`src/rtl/mac_seq_pkg.sv`:
```
// Shared types and defaults for the MAC pipeline sequencer.
package mac_seq_pkg;

    typedef enum logic [1:0] {
        IDLE  = 2'd0,
        ISSUE = 2'd1,
        DRAIN = 2'd2,
        DONE  = 2'd3
    } state_t;

    localparam int PIPE_LAT_DEFAULT = 3;

endpackage

```
`src/rtl/mac_seq_valid_shreg.sv`:
```
// In-flight valid bits for beats travelling through the multiply-add pipeline.
module mac_seq_valid_shreg
    import mac_seq_pkg::*;
#(
    parameter int DEPTH = PIPE_LAT_DEFAULT
) (
    input  logic Clk,
    input  logic Rst,
    input  logic in,
    output logic out
);

    logic [DEPTH-1:0] vld_p;

    always_ff @(posedge Clk) begin
        if (Rst) begin
            vld_p <= '0;
        end else begin
            vld_p <= (vld_p << 1) | DEPTH'(in);
        end
    end

    assign out = vld_p[DEPTH-1];

endmodule

```
`src/rtl/mac_pipe_sequencer.sv`:
```
// Feeds a dot-product job through the multiply-add pipeline and accumulates the results.
// Optional sticky carry-out flag enabled with `define MAC_SEQ_OVF_EN.
module mac_pipe_sequencer
    import mac_seq_pkg::*;
#(
    parameter int DATA_W   = 32,
    parameter int LEN_W    = 8,
    parameter int PIPE_LAT = PIPE_LAT_DEFAULT
) (
    input  logic              Clk,
    input  logic              Rst,
    input  logic              start,
    input  logic [LEN_W-1:0]  len,
    output logic              busy,
    output logic              done,
    output logic [DATA_W-1:0] result,
    output logic              ovf,
    input  logic              src_valid,
    output logic              src_ready,
    input  logic [DATA_W-1:0] src_A1,
    input  logic [DATA_W-1:0] src_A2,
    input  logic [DATA_W-1:0] src_B1,
    input  logic [DATA_W-1:0] src_B2,
    output logic [DATA_W-1:0] pipe_A1,
    output logic [DATA_W-1:0] pipe_A2,
    output logic [DATA_W-1:0] pipe_B1,
    output logic [DATA_W-1:0] pipe_B2,
    input  logic [DATA_W-1:0] pipe_C
);

    state_t            state;
    logic              busy_q;
    logic              done_q;
    logic [LEN_W-1:0]  len_q;
    logic [LEN_W-1:0]  issued;
    logic [LEN_W-1:0]  retired;
    logic [DATA_W-1:0] result_q;
    logic [DATA_W-1:0] acc_sum;
    logic              hs;
    logic              retire;

    assign src_ready = (state == ISSUE) && (issued < len_q);
    assign hs        = src_valid && src_ready;

    // Idle slots carry zeros so the pipeline never sees stale source data.
    assign pipe_A1 = hs ? src_A1 : '0;
    assign pipe_A2 = hs ? src_A2 : '0;
    assign pipe_B1 = hs ? src_B1 : '0;
    assign pipe_B2 = hs ? src_B2 : '0;

    mac_seq_valid_shreg #(
        .DEPTH (PIPE_LAT)
    ) u_vld (
        .Clk (Clk),
        .Rst (Rst),
        .in  (hs),
        .out (retire)
    );

`ifdef MAC_SEQ_OVF_EN
    function automatic logic [DATA_W:0] acc_add(input logic [DATA_W-1:0] a,
                                                input logic [DATA_W-1:0] b);
        return {1'b0, a} + {1'b0, b};
    endfunction

    logic acc_carry;
    logic ovf_q;

    assign {acc_carry, acc_sum} = acc_add(result_q, pipe_C);

    always_ff @(posedge Clk) begin
        if (Rst) begin
            ovf_q <= 1'b0;
        end else if ((state == IDLE) && start) begin
            ovf_q <= 1'b0;
        end else if (retire) begin
            ovf_q <= ovf_q | acc_carry;
        end
    end

    assign ovf = ovf_q;
`else
    assign acc_sum = result_q + pipe_C;
    assign ovf     = 1'b0;
`endif

    // Issue and retire counters advance independently; the FSM only watches them.
    always_ff @(posedge Clk) begin
        if (Rst) begin
            state    <= IDLE;
            busy_q   <= 1'b0;
            done_q   <= 1'b0;
            len_q    <= '0;
            issued   <= '0;
            retired  <= '0;
            result_q <= '0;
        end else begin
            done_q <= 1'b0;
            if (hs) begin
                issued <= issued + LEN_W'(1);
            end
            if (retire) begin
                retired  <= retired + LEN_W'(1);
                result_q <= acc_sum;
            end
            unique case (state)
                IDLE: begin
                    if (start) begin
                        len_q    <= len;
                        issued   <= '0;
                        retired  <= '0;
                        result_q <= '0;
                        busy_q   <= 1'b1;
                        if (len == '0) begin
                            state  <= DONE;
                            done_q <= 1'b1;
                        end else begin
                            state  <= ISSUE;
                        end
                    end
                end
                ISSUE: begin
                    if (hs && (issued == len_q - LEN_W'(1))) begin
                        state <= DRAIN;
                    end
                end
                DRAIN: begin
                    if (retire && (retired == len_q - LEN_W'(1))) begin
                        state  <= DONE;
                        done_q <= 1'b1;
                    end
                end
                DONE: begin
                    state  <= IDLE;
                    busy_q <= 1'b0;
                end
                default: begin
                    state <= IDLE;
                end
            endcase
        end
    end

    assign busy   = busy_q;
    assign done   = done_q;
    assign result = result_q;

endmodule

```
`config.mk`:
```
export PLATFORM = asap7
export DESIGN_NAME = mac_pipe_sequencer
export DESIGN_NICKNAME = d
export VERILOG_FILES = /design/src/rtl/mac_seq_pkg.sv /design/src/rtl/mac_seq_valid_shreg.sv /design/src/rtl/mac_pipe_sequencer.sv
export SDC_FILE = /design/constraint.sdc
export NUM_CORES = 1
export LEC_CHECK = 0
export BUFFER_PORTS_ARGS = -buffer_cell BUFx2_ASAP7_75t_R
export CAP_MARGIN = 30
export CORE_ASPECT_RATIO = 0.6
export CORE_UTILIZATION = 38
export CORNER = BC
export DETAILED_ROUTE_END_ITERATION = 10
export HOLD_SLACK_MARGIN = 6.0
export PLACE_DENSITY = 0.66
export SLEW_MARGIN = 20
export SYNTH_ARGS = -nofsm -noshare
export SYNTH_HDL_FRONTEND = slang
export SYNTH_SLANG_ARGS = --single-unit
```
`constraint.sdc`:
```
# times in ps, capacitances in fF
create_clock -name Clk -period 440 [get_ports Clk]
set_input_delay 132 -clock Clk [delete_from_list [all_inputs] [get_ports Clk]]
set_output_delay 132 -clock Clk [all_outputs]
set_load 2 [all_outputs]
```
Yosys cells after proc, flatten, opt, wreduce, memory -nomap -nowiden
Index checks and enable logic that the tools add are counted.

Register bits after elaboration: 63. Bits of input ports: 172. Output and inout port bits: 164. Logic and storage cells: 56.

Add/sub/neg operators: 4. Magnitude comparators: 1. Eq/ne operators: 8. Muxes and demuxes: 24. Bitwise operators: 1. Reductions and logical operators: 10.

Operator list (number): $mux W32 (7); $mux W8 (6); $add A32 B32 Y32 (1); $add A8 B1 Y8 const B (2); $eq A8 B8 Y1 (2); $logic_not A8 Y1 (1); $lt A8 B8 Y1 (1); $mux W2 (4); $pmux W2 S4 (1); $sub A8 B1 Y8 const B (1); $eq A2 B2 Y1 const B (2); $logic_and A1 B1 Y1 (4); $mux W1 (4); $ne A2 B2 Y1 const B (2); $pmux W1 S2 (2); $reduce_and A2 Y1 (2); $or A3 B1 Y3 (1); $reduce_and A3 Y1 (1); $eq A2 B1 Y1 const B (1); $logic_not A2 Y1 (1); $ne A2 B1 Y1 const B (1); $reduce_bool A2 Y1 (1).

Logic depth before layout (Yosys ltp)
Gate-level depths: netlist of the first run.

Depth after elaboration: 6. Mapped depth: 12. Mapped depth without buffers: 12.

Cells and area by module
A second synthesis of the first run with hierarchy kept.

Cell total of the unflattened synthesis: 931. Area total of the unflattened synthesis: 105.049 um^2.

By module, submodules not included: mac_pipe_sequencer (instances 1, cells an instance 923, area each 103.751 um^2, seq. area each 17.496 um^2); mac_seq_valid_shreg (instances 1, cells an instance 8, area each 1.298 um^2, seq. area each 0.875 um^2).

Worst setup path after synthesis of the first run
Ideal clock, no wire load.

Kind: input port to flip-flop. From: input pipe_C[0]. To: register result_q[22] (netlist: result[22]). Library setup time: 8.8 ps. Data arrival time: 357.8 ps. Data required time: 431.2 ps. Setup slack: 73.4 ps. Cell stages on the path: 11. Buffers on the path: 0. Cells stage by stage: AND2x2 > FAx1 > INVx1 > MAJx2 > AOI211x1 > NOR3x1 > OA21x2 > OA211x2 > OR2x2 > OA211x2 > OR3x2.

Word-level cells in the longest chain between the ends: 4.

RTL lines: from (decl) (line mac_pipe_sequencer.sv:28) `input logic [DATA_W-1:0] pipe_C`; $add A32 B32 Y32 (*) (line mac_pipe_sequencer.sv:83) `assign acc_sum = result_q + pipe_C;`; $mux W32 (*) (line mac_pipe_sequencer.sv:102) `if (retire) begin`; $mux W32 (line mac_pipe_sequencer.sv:108) `if (start) begin`; $mux W32 (*) (line mac_pipe_sequencer.sv:106) `unique case (state)`; to (signal assigned) (line mac_pipe_sequencer.sv:104) `result_q <= acc_sum;`; to (decl) (line mac_pipe_sequencer.sv:37) `logic [DATA_W-1:0] result_q;`.

Mark *: on every way between the ends. The rest lies on a longest branch, timed or not. A chain may end at the register's enable or synchronous reset.

Worst setup path after layout of the first run
From: register issued[4]. To: output pipe_A1[26].

Word-level cells in the longest chain between the ends: 4.

RTL lines: from (decl) (line mac_pipe_sequencer.sv:35) `logic [LEN_W-1:0] issued;`; from (signal assigned) (line mac_pipe_sequencer.sv:100) `issued <= issued + LEN_W'(1);`; $lt A8 B8 Y1 (line mac_pipe_sequencer.sv:42) `assign src_ready = (state == ISSUE) && (issued < len_q);`; $logic_and A1 B1 Y1 (line mac_pipe_sequencer.sv:42); $logic_and A1 B1 Y1 (line mac_pipe_sequencer.sv:43) `assign hs = src_valid && src_ready;`; $mux W32 (line mac_pipe_sequencer.sv:46) `assign pipe_A1 = hs ? src_A1 : '0;`; to (decl) (line mac_pipe_sequencer.sv:24) `output logic [DATA_W-1:0] pipe_A1,`.

No other way between the ends.

==> impl_metrics.yaml, run 1 <==
outcome:
  status: "finished clean"
setup_path:
  critical_path_cell_count: 8
  cp.required_ps: 308
  worstPathArrival_ps: 293
  rr_endpoint: "result[22]"
  r2r_cells: 12
  crit_top_cell: "AND2x2"
  cp_top_family: "simple AND/OR/NAND/NOR gates"
  cp_slowest_cell: "DFFHQNx2"
  cp-end-kind: "output pin"
  cp_cell_sequence: "INVx1 > AND2x2 > MAJx2 > AOI211x1 > AND3x4 > BUFx6f > AND2x2 > BUFx2"
  cp-endpoint: "pipe_A1[26]"
  max_stage_delay_ps: 52
  rrSetupSlack_ps: 138
  setup.worst_path.start: "issued[4]"
  crit_fanout: 61
  crit_buf_inv: 3
  start_kind: "register"
  crit_type: "reg -> out"
  r2r-start: "result[0]"
logic_synthesis:
  ys_types: 45
  syn_area_per_cell_um2: 0.113
  ys_dominant_reg_cell: "DFFHQNx1"
  synth_xor_area_share_pct: 10.3
  async_flop_share_pct: 0
  synth_fa_ha_area_share_pct: 1.86
  syn_area_um2: 103
  synthTopCellsByArea: "DFFHQNx1 18%, AND2x2 17%, XNOR2x2 8.3%"
  synth.most_common_cell: "AND2x2"
  ys_ff_latch: 63
  syn-instance-count: 914
  syn-num-nets: 1087
  synth_top_area_share_pct: 17.9
  synth_comb_area_leader: "simple AND/OR/NAND/NOR gates"
  yosys.area_share.simple_pct: 38.0
  seq_area_frac_synth_pct: 17.9
  ys_top_cells_by_count: "196 x AND2x2, 66 x INVx1, 63 x DFFHQNx1, 60 x AND3x1, 53 x XNOR2x2"
  synth_compound_area_share_pct: 24.5
  synth_warnings: 1
  yosys.area.top_type: "DFFHQNx1"
finish:
  nets: 1394
  area_growth_syn_to_layout_pct: 26.2
  fin_cells: 1318
  layout-drive-gt1-share_pct: 61.8
  final_area_um2: 130
  nFillCells: 1429
  diodes: 0
  fin_util_pct: 49.4
grt:
  grt_max_degree: 67
  grt_pass1_wl_mm: 4.52
  overflow: 0
  track_usage_pct: 10.4
  grt_pass1_vias: 8451
job:
  drv_cap: 0
cts:
  clk_path_buf_depth: 2
  clock-sinks: 63
  cts-buffers-inserted: 9
  htree_levels: 3
  cts_hold_buf: 0
  cts_tree: "built"
  insertion_delay_ps: 49
  clkTransAtPathRegs_ps: 19
  root_buffer: "BUFx4"
timing:
  clock.fmax_mhz: 2350
  slew_violations: 0
  rsz0062_at_grt: "no"
  finalCritPeriodShare_pct: 96.6
  finalHoldViolations: 0
  fin_crit_ps: 425
  fin_setup_tns_ps: 0
  slew_headroom_pct: 62.1
  fin_worst_skew_ps: 3.68
  setup_viol: 0
  worst_slew_pin_slew_ps: 121
detailed_routing:
  m2_length_mm: 1.27
  m3_length_mm: 1.11
  avgViaCountPerCell: 7.32
  dr.first_iter.drc_count: 208
  avgRoutedWirePerCell_um: 2.34
  top_layer: "M6"
  wl_m4_um: 439
  vias: 9652
  drt_wl_total_mm: 3.08
  ant_nets: 0
  drc: 0
  first_pass_iters: 4
die:
  std_cell_rows: 46
  die_y_um: 14.7
  io-pin-count: 336
  start_util_pct: 39.1
  core_area_um2: 263
  die_area_um2: 343
  fp.dieW_um: 23.2
hold_path:
  min_path_type: "reg -> reg"
power_and_ir_drop:
  power_leakage_nw: 96.8
  peakVddDrop_uv: 1590
  total_power_mw: 0.638
  power_density_nw_per_um2: 4910
place:
  placed_area_um2: 127
  place_inst: 1296
  gp_congestion: 0.614
  dpl.hpwl_mm: 2.55
  port_buffers: 334
==> cells by family (layout without fill, tap and decap cells) <==
family                     count (synthesis)  count (layout)
other                                      1               1
adders and majority gates                 14              14
and+or+nand+nor                          434             434
DFF                                       63              63
buffers and inverters                    132             444
AOI/OAI and AO/OA                        204             204
xor gates and xnor gates                  66              66
==> worst reg2reg max path: stages (launching register included) <==
cell      delay, ps
DFFHQNx1         41
INVx1            13
AND2x2           20
FAx1             21
INVx1            11
MAJx2            23
AOI211x1         21
NOR3x1           24
OA21x2           27
OA211x2          31
OR2x2            21
OA211x2          26
OR3x2            23
==> layout by cell type (no fill, tap or decap), drive strengths merged, types with 5 or more instances in the layout <==
| cell type | n |
|---|---|
| AO21 | 46 |
| AND4 | 17 |
| OR2 | 22 |
| AND3 | 60 |
| NAND2 | 47 |
| BUF | 359 |
| OA211 | 35 |
| XNOR2 | 57 |
| OR3 | 50 |
| AND2 | 196 |
| AOI21 | 9 |
| OR4 | 14 |
| AO31 | 6 |
| DFFHQN | 63 |
| OA21 | 24 |
| AO221 | 11 |
| MAJ | 13 |
| XOR2 | 9 |
| OAI21 | 30 |
| AO32 | 5 |
| NOR2 | 16 |
| AOI211 | 13 |
| AO22 | 12 |
| INV | 85 |
==> area by class of cell <==
cell class              count  area [µm²]  area share, %
clock buffers              12        1.71           1.31
well taps                  92        2.68           2.07
tie cells                   1      0.0437         0.0337
flip-flops and latches     63        18.4           14.2
inverters                  81        3.82           2.94
multi-input cells         718        76.9           59.2
clock inverters             4       0.394          0.303
repair buffers            347        25.9           19.9
==> routing by layer <==
| layer | track usage [%] | vias to the layer above |
|---|---|---|
| M7 | 0 | - |
| M6 | 0 | 0 |
| M3 | 16.1 | 796 |
| M2 | 27.3 | 4862 |
| M1 | - | 3744 |
| M4 | 4.24 | 248 |
| M5 | 3.76 | 2 |
==> sequential cells by signal (all words and copies together) (netlist names) <==
signal,flops
busy,1
done,1
issued,8
len_q,8
result,32
retired,8
state,2
u_vld.vld_p,3
==> per-stage QoR <==
stage          setup slack [ps]  hold slack, ps
2_1_floorplan              73.4            32.8
3_5_place_dp               42.7            33.2
6_report                   14.9            31.5
4_1_cts                    8.17            31.5
5_1_grt                   0.682            32.8
3_3_place_gp               44.0            33.1
==> where the power goes <==
group          switching, mW  internal [mW]
sequential           0.00596          0.220
combinational         0.0974          0.111
clock                 0.0970          0.106
total                  0.200          0.438
==> worst min-delay path by stage <==
stage                   start        endpoint  slack [ps]  cells past startpoint
6_report       u_vld.vld_p[1]  u_vld.vld_p[2]          32                      1
2_1_floorplan  u_vld.vld_p[0]  u_vld.vld_p[1]          33                      1
5_1_grt        u_vld.vld_p[1]  u_vld.vld_p[2]          33                      1
3_3_place_gp   u_vld.vld_p[1]  u_vld.vld_p[2]          33                      1
4_1_cts        u_vld.vld_p[1]  u_vld.vld_p[2]          32                      1
3_5_place_dp   u_vld.vld_p[0]  u_vld.vld_p[1]          33                      1
==> repair_timing <==
| item | in CTS | in global routing |
|---|---|---|
| gates resized for setup | 0 | 6 |
| setup endpoints to repair | 0 | 81 |
| setup buffers | 0 | 6 |
No activity file was read; power rests on OpenSTA's default activity.
==> run 2, diff against run 1 <==
--- a/config.mk
+++ b/config.mk
@@ -5,7 +5,7 @@
 export SDC_FILE = /design/constraint.sdc
 export NUM_CORES = 1
 export LEC_CHECK = 0
-export BUFFER_PORTS_ARGS = -buffer_cell BUFx2_ASAP7_75t_R
+export BUFFER_PORTS_ARGS = -buffer_cell BUFx3_ASAP7_75t_R
 export CAP_MARGIN = 30
 export CORE_ASPECT_RATIO = 0.6
 export CORE_UTILIZATION = 38
@@ -13,6 +13,7 @@
 export DETAILED_ROUTE_END_ITERATION = 10
 export HOLD_SLACK_MARGIN = 6.0
 export PLACE_DENSITY = 0.66
+export SKIP_LAST_GASP = 1
 export SLEW_MARGIN = 20
 export SYNTH_ARGS = -nofsm -noshare
 export SYNTH_HDL_FRONTEND = slang
==> run 2 against run 1 <==
Final area grew 3.1%. Count of clock-buffer cells in the layout grew 1. Critical endpoint is now pipe_A2[8]. Critical path type unchanged. Largest power group unchanged. Cell count shrank 0.46%. Setup slack lost 1.3 ps. Clock power shrank 2%.
==> impl_metrics.yaml, run 2 (same netlist as run 1, synthesis figures left out) <==
setup_path:
  crit_top_cell: "AND2x2"
  crit_type: "reg -> out"
  cp_cell_sequence: "XNOR2x2 > AND2x2 > AND3x1 > OAI21x1 > AND3x2 > BUFx10 > AND2x2 > BUFx3"
  worstPathArrival_ps: 294
  max_stage_delay_ps: 55
  crit_buf_inv: 2
  crit_fanout: 61
  start_kind: "register"
  cp_slowest_cell: "DFFHQNx1"
  cp_top_family: "simple AND/OR/NAND/NOR gates"
  cp.required_ps: 308
  cp-end-kind: "output pin"
cts:
  insertion_delay_ps: 49
  clkTransAtPathRegs_ps: 18
  cts_hold_buf: 0
  cts_tree: "built"
  clock-sinks: 63
  cts_setup_buffers: 0
  clk_path_buf_depth: 2
  htree_levels: 3
  cts-buffers-inserted: 9
  root_buffer: "BUFx4"
place:
  place_inst: 1296
  port_buffers: 334
  gp_congestion: 0.602
  dpl.hpwl_mm: 2.58
detailed_routing:
  ant_nets: 0
  avgRoutedWirePerCell_um: 2.38
  dr.first_iter.drc_count: 221
  drt_wl_total_mm: 3.13
  drc: 0
  vias: 9529
  first_pass_iters: 4
  avgViaCountPerCell: 7.26
timing:
  slew_headroom_pct: 62.0
  slew_violations: 0
  fin_crit_ps: 426
  setup_viol: 0
  finalCritPeriodShare_pct: 96.9
  fin_setup_tns_ps: 0
  finalHoldViolations: 0
  clock.fmax_mhz: 2350
  fin_worst_skew_ps: 4.12
  worst_slew_pin_slew_ps: 122
  rsz0062_at_grt: "no"
finish:
  multi_input_comb_area_um2: 76.8
  diodes: 0
  layout-drive-gt1-share_pct: 61.5
  largest_reg_flops: 32
  layout_common_cells: "338 x BUFx3, 196 x AND2x2, 66 x INVx1"
  area_growth_syn_to_layout_pct: 30.1
  nFillCells: 1428
  final_common_cell: "BUFx3"
  seqCellArea_um2: 18.4
  nets: 1388
  fin_util_pct: 50.9
  fin_cells: 1312
grt:
  grt_pass1_wl_mm: 4.57
  overflow: 0
  grt_max_degree: 62
  grt_pass1_vias: 8436
  track_usage_pct: 10.6
die:
  die_y_um: 14.7
  die_area_um2: 343
  core_area_um2: 263
  start_util_pct: 39.1
  io-pin-count: 336
  std_cell_rows: 46
  fp.dieW_um: 23.2
hold_path:
  min_path_type: "reg -> reg"
job:
  drv_cap: 0
power_and_ir_drop:
  power_leakage_nw: 104
  power_density_nw_per_um2: 4860
  peakVddDrop_uv: 1860
  total_power_mw: 0.651
outcome:
  status: "finished clean"
==> run 2: changes by cell type in the layout (fill, tap and decap cells not counted), sizes merged <==
cell  previous run  this run
BUF            359       354
INV             85        84
==> run 2: per-stage QoR <==
step | hold WS (ps) | instance area, µm² | setup slack (ps)
after floorplan | 32.8 | 103 | 73.4
after global placement | 32.9 | 132 | 46.1
after detailed placement | 33.3 | 132 | 44.7
after CTS | 31.5 | 134 | 11.6
after global routing | 32.9 | 134 | 1.27
final | 31.8 | 134 | 13.6
==> run 2: path summary, 6_finish.rpt <==
kind / startpoint / to / slack [ps] / depth (start not counted)
setup reg to reg: result[0] / result[22] / 139 / 12
setup / recovery: len_q[6] / pipe_A2[8] / 14 / 8
hold / removal: u_vld.vld_p[1] / u_vld.vld_p[2] / 32 / 1
hold reg to reg: u_vld.vld_p[1] / u_vld.vld_p[2] / 32 / 1
==> run 2: worst register-to-register path: stages, from the launching register on <==
cell and delay (ps):
DFFHQNx1 40, INVx1 13, AND2x2 19, FAx1 21, INVx1 11, MAJx2 23, AOI211x1 21, NOR3x1 24
OA21x2 28, OA211x2 31, OR2x2 21, OA211x2 26, OR3x2 22
==> run 2: layout make-up <==
| class | instances | area share (%) |
|---|---|---|
| Tap cell | 92 | 2.00 |
| Sequential cell | 63 | 13.8 |
| Tie cell | 1 | 0.0327 |
| Clock inverter | 3 | 0.185 |
| Multi-Input combinational cell | 718 | 57.4 |
| Timing Repair Buffer | 341 | 22.5 |
| Clock buffer | 13 | 1.33 |
| Inverter | 81 | 2.85 |
==> run 2: what timing repair did <==
action / 4_1_cts / 5_1_grt
setup endpoints to repair: 0 / 34
resized for setup: 0 / 4
endpoints found under the hold margin: 0 / 0
==> run 2: power breakdown <==
group | total, mW | switching (mW) | internal, mW
Sequential | 0.227 | 0.00646 | 0.220
Clock | 0.199 | 0.0925 | 0.107
Combinational | 0.225 | 0.0973 | 0.128
Total | 0.651 | 0.196 | 0.455
==> run 2: routing by layer <==
layer  part of all wire, %  wire, µm  track usage, %
M2                      41      1290            27.2
M3                      35      1100            16.0
M4                      15       468            5.39
M5                     8.6       270            3.82
M6                       0         0               0
M7                       0         0               0
==> run 3, diff against run 2 <==
--- a/config.mk
+++ b/config.mk
@@ -8,11 +8,11 @@
 export BUFFER_PORTS_ARGS = -buffer_cell BUFx3_ASAP7_75t_R
 export CAP_MARGIN = 30
 export CORE_ASPECT_RATIO = 0.6
-export CORE_UTILIZATION = 38
+export CORE_UTILIZATION = 51
 export CORNER = BC
 export DETAILED_ROUTE_END_ITERATION = 10
 export HOLD_SLACK_MARGIN = 6.0
-export PLACE_DENSITY = 0.66
+export PLACE_DENSITY = 0.84
 export SKIP_LAST_GASP = 1
 export SLEW_MARGIN = 20
 export SYNTH_ARGS = -nofsm -noshare
==> run 3 against run 2 <==
Clock power is 6% higher. Global-route usage rose by 2.5 points. Maximum frequency decreased by 0.59%. Cell count down 0.91%. Worst hold slack better by 1.9 ps. Critical path depth is the same. First-iteration DRC count grew 16%. Highest routed layer unchanged.
==> impl_metrics.yaml, run 3 (same netlist as run 1, synthesis figures left out) <==
die:
  io-pin-count: 336
  die_y_um: 13.0
  fp.dieW_um: 20.3
  core_area_um2: 198
  die_area_um2: 264
  start_util_pct: 52.1
  std_cell_rows: 40
timing:
  finalHoldViolations: 0
  worst_slew_pin_slew_ps: 104
  slew_violations: 0
  slew_headroom_pct: 67.5
  fin_setup_tns_ps: 0
  whs_ps: 33.7
  clock.fmax_mhz: 2330
  finalCritPeriodShare_pct: 97.5
  worst_slack_ps: 11.1
  fin_crit_ps: 429
  rsz0062_at_grt: "no"
  setup_viol: 0
  fin_worst_skew_ps: 3.21
detailed_routing:
  first_pass_iters: 4
  wl_m4_um: 529
  vias: 9816
  top_layer: "M5"
  drc: 0
  m3_length_mm: 1.17
  drt_wl_total_mm: 2.98
  dr.first_iter.drc_count: 257
  avgViaCountPerCell: 7.55
  ant_nets: 0
  m2_length_mm: 1.06
  avgRoutedWirePerCell_um: 2.29
cts:
  root_buffer: "BUFx4"
  cts-buffers-inserted: 9
  cts_hold_buf: 0
  cts_tree: "built"
  clock-sinks: 63
  clkTransAtPathRegs_ps: 17
  insertion_delay_ps: 48
  clk_path_buf_depth: 2
  htree_levels: 3
  ctsResizeCount: 0
  cts_setup_buffers: 0
hold_path:
  min_path_type: "reg -> reg"
outcome:
  status: "finished clean"
finish:
  layout_common_cells: "338 x BUFx3, 196 x AND2x2, 66 x INVx1"
  seqCellArea_um2: 18.4
  nFillCells: 1103
  layout-drive-gt1-share_pct: 61.5
  final_area_um2: 134
  largest_reg_flops: 32
  diodes: 0
  final_common_cell: "BUFx3"
  multi_input_comb_area_um2: 76.8
  area_growth_syn_to_layout_pct: 29.9
  nets: 1388
place:
  pre_cts_ws_ps: 45.6
  dpl.hpwl_mm: 2.49
  gp_congestion: 0.619
  port_buffers: 334
  placed_area_um2: 131
setup_path:
  crit_fanout: 61
  crit_type: "reg -> out"
  cp.required_ps: 308
  cp-end-kind: "output pin"
  setup.worst_path.start: "len_q[0]"
  worstPathArrival_ps: 297
  rrSetupSlack_ps: 137
  rr_endpoint: "result[22]"
  cp-endpoint: "pipe_B1[31]"
  r2r_cells: 12
  start_kind: "register"
  r2r-start: "result[0]"
grt:
  grt_pass1_wl_mm: 4.44
  grt_max_degree: 62
  grt_pass1_vias: 8699
  track_usage_pct: 13.1
  overflow: 0
power_and_ir_drop:
  p_sw_mw: 0.188
  total_power_mw: 0.662
  power_density_nw_per_um2: 4960
  p_clk_share_pct: 31.7
  sequentialPowerShare_pct: 34.3
  p_int_mw: 0.474
  power_leakage_nw: 105
  p_sw_share_pct: 28.4
  peakVddDrop_uv: 2470
  combPwrFrac_pct: 33.9
job:
  drv_cap: 0
run 3: cell type report:
| cell class | count | share of cell area (%) |
|---|---|---|
| inverters | 81 | 2.86 |
| repair buffers | 341 | 22.5 |
| well taps | 80 | 1.75 |
| tie cells | 1 | 0.0327 |
| multi-input cells | 718 | 57.5 |
| flip-flops and latches | 63 | 13.8 |
| clock buffers | 16 | 1.65 |
run 3: power groups by stage:
stage,combinational (mW),sequential (mW),clock [mW]
after floorplan,0.141,0.232,0
after global placement,0.223,0.235,0
after detailed placement,0.224,0.235,0
after CTS,0.224,0.227,0.212
after global routing,0.233,0.228,0.219
final,0.225,0.227,0.210
run 3: metrics by stage:
step	util, %	cells
after global placement	66.5	1284
after global routing	67.6	1300
after floorplan	-	914
after detailed placement	66.5	1284
after CTS	67.6	1300
final	67.6	1300
run 3: critical path, stage by stage, from the launching register on:
cell      delay [ps]
DFFHQNx2          54
INVx1             21
OA211x2           26
AOI211x1          10
OAI21x1           16
AND3x2            38
BUFx6f            31
AND2x2            24
BUFx3             14
run 3: worst min path at each step:
stage / end / depth (start not counted) / slack [ps] / startpoint
after floorplan: u_vld.vld_p[1] / 1 / 33 / u_vld.vld_p[0]
after global placement: u_vld.vld_p[2] / 1 / 33 / u_vld.vld_p[1]
after detailed placement: u_vld.vld_p[1] / 1 / 34 / u_vld.vld_p[0]
after CTS: u_vld.vld_p[1] / 1 / 34 / u_vld.vld_p[0]
after global routing: u_vld.vld_p[1] / 1 / 35 / u_vld.vld_p[0]
final: u_vld.vld_p[1] / 1 / 34 / u_vld.vld_p[0]
run 3: routing by layer:
metal	track usage (%)	vias up
M1	-	3733
M2	32.2	4916
M3	22.4	909
M4	6.16	258
M5	4.07	0
M6	0	0
M7	0	-
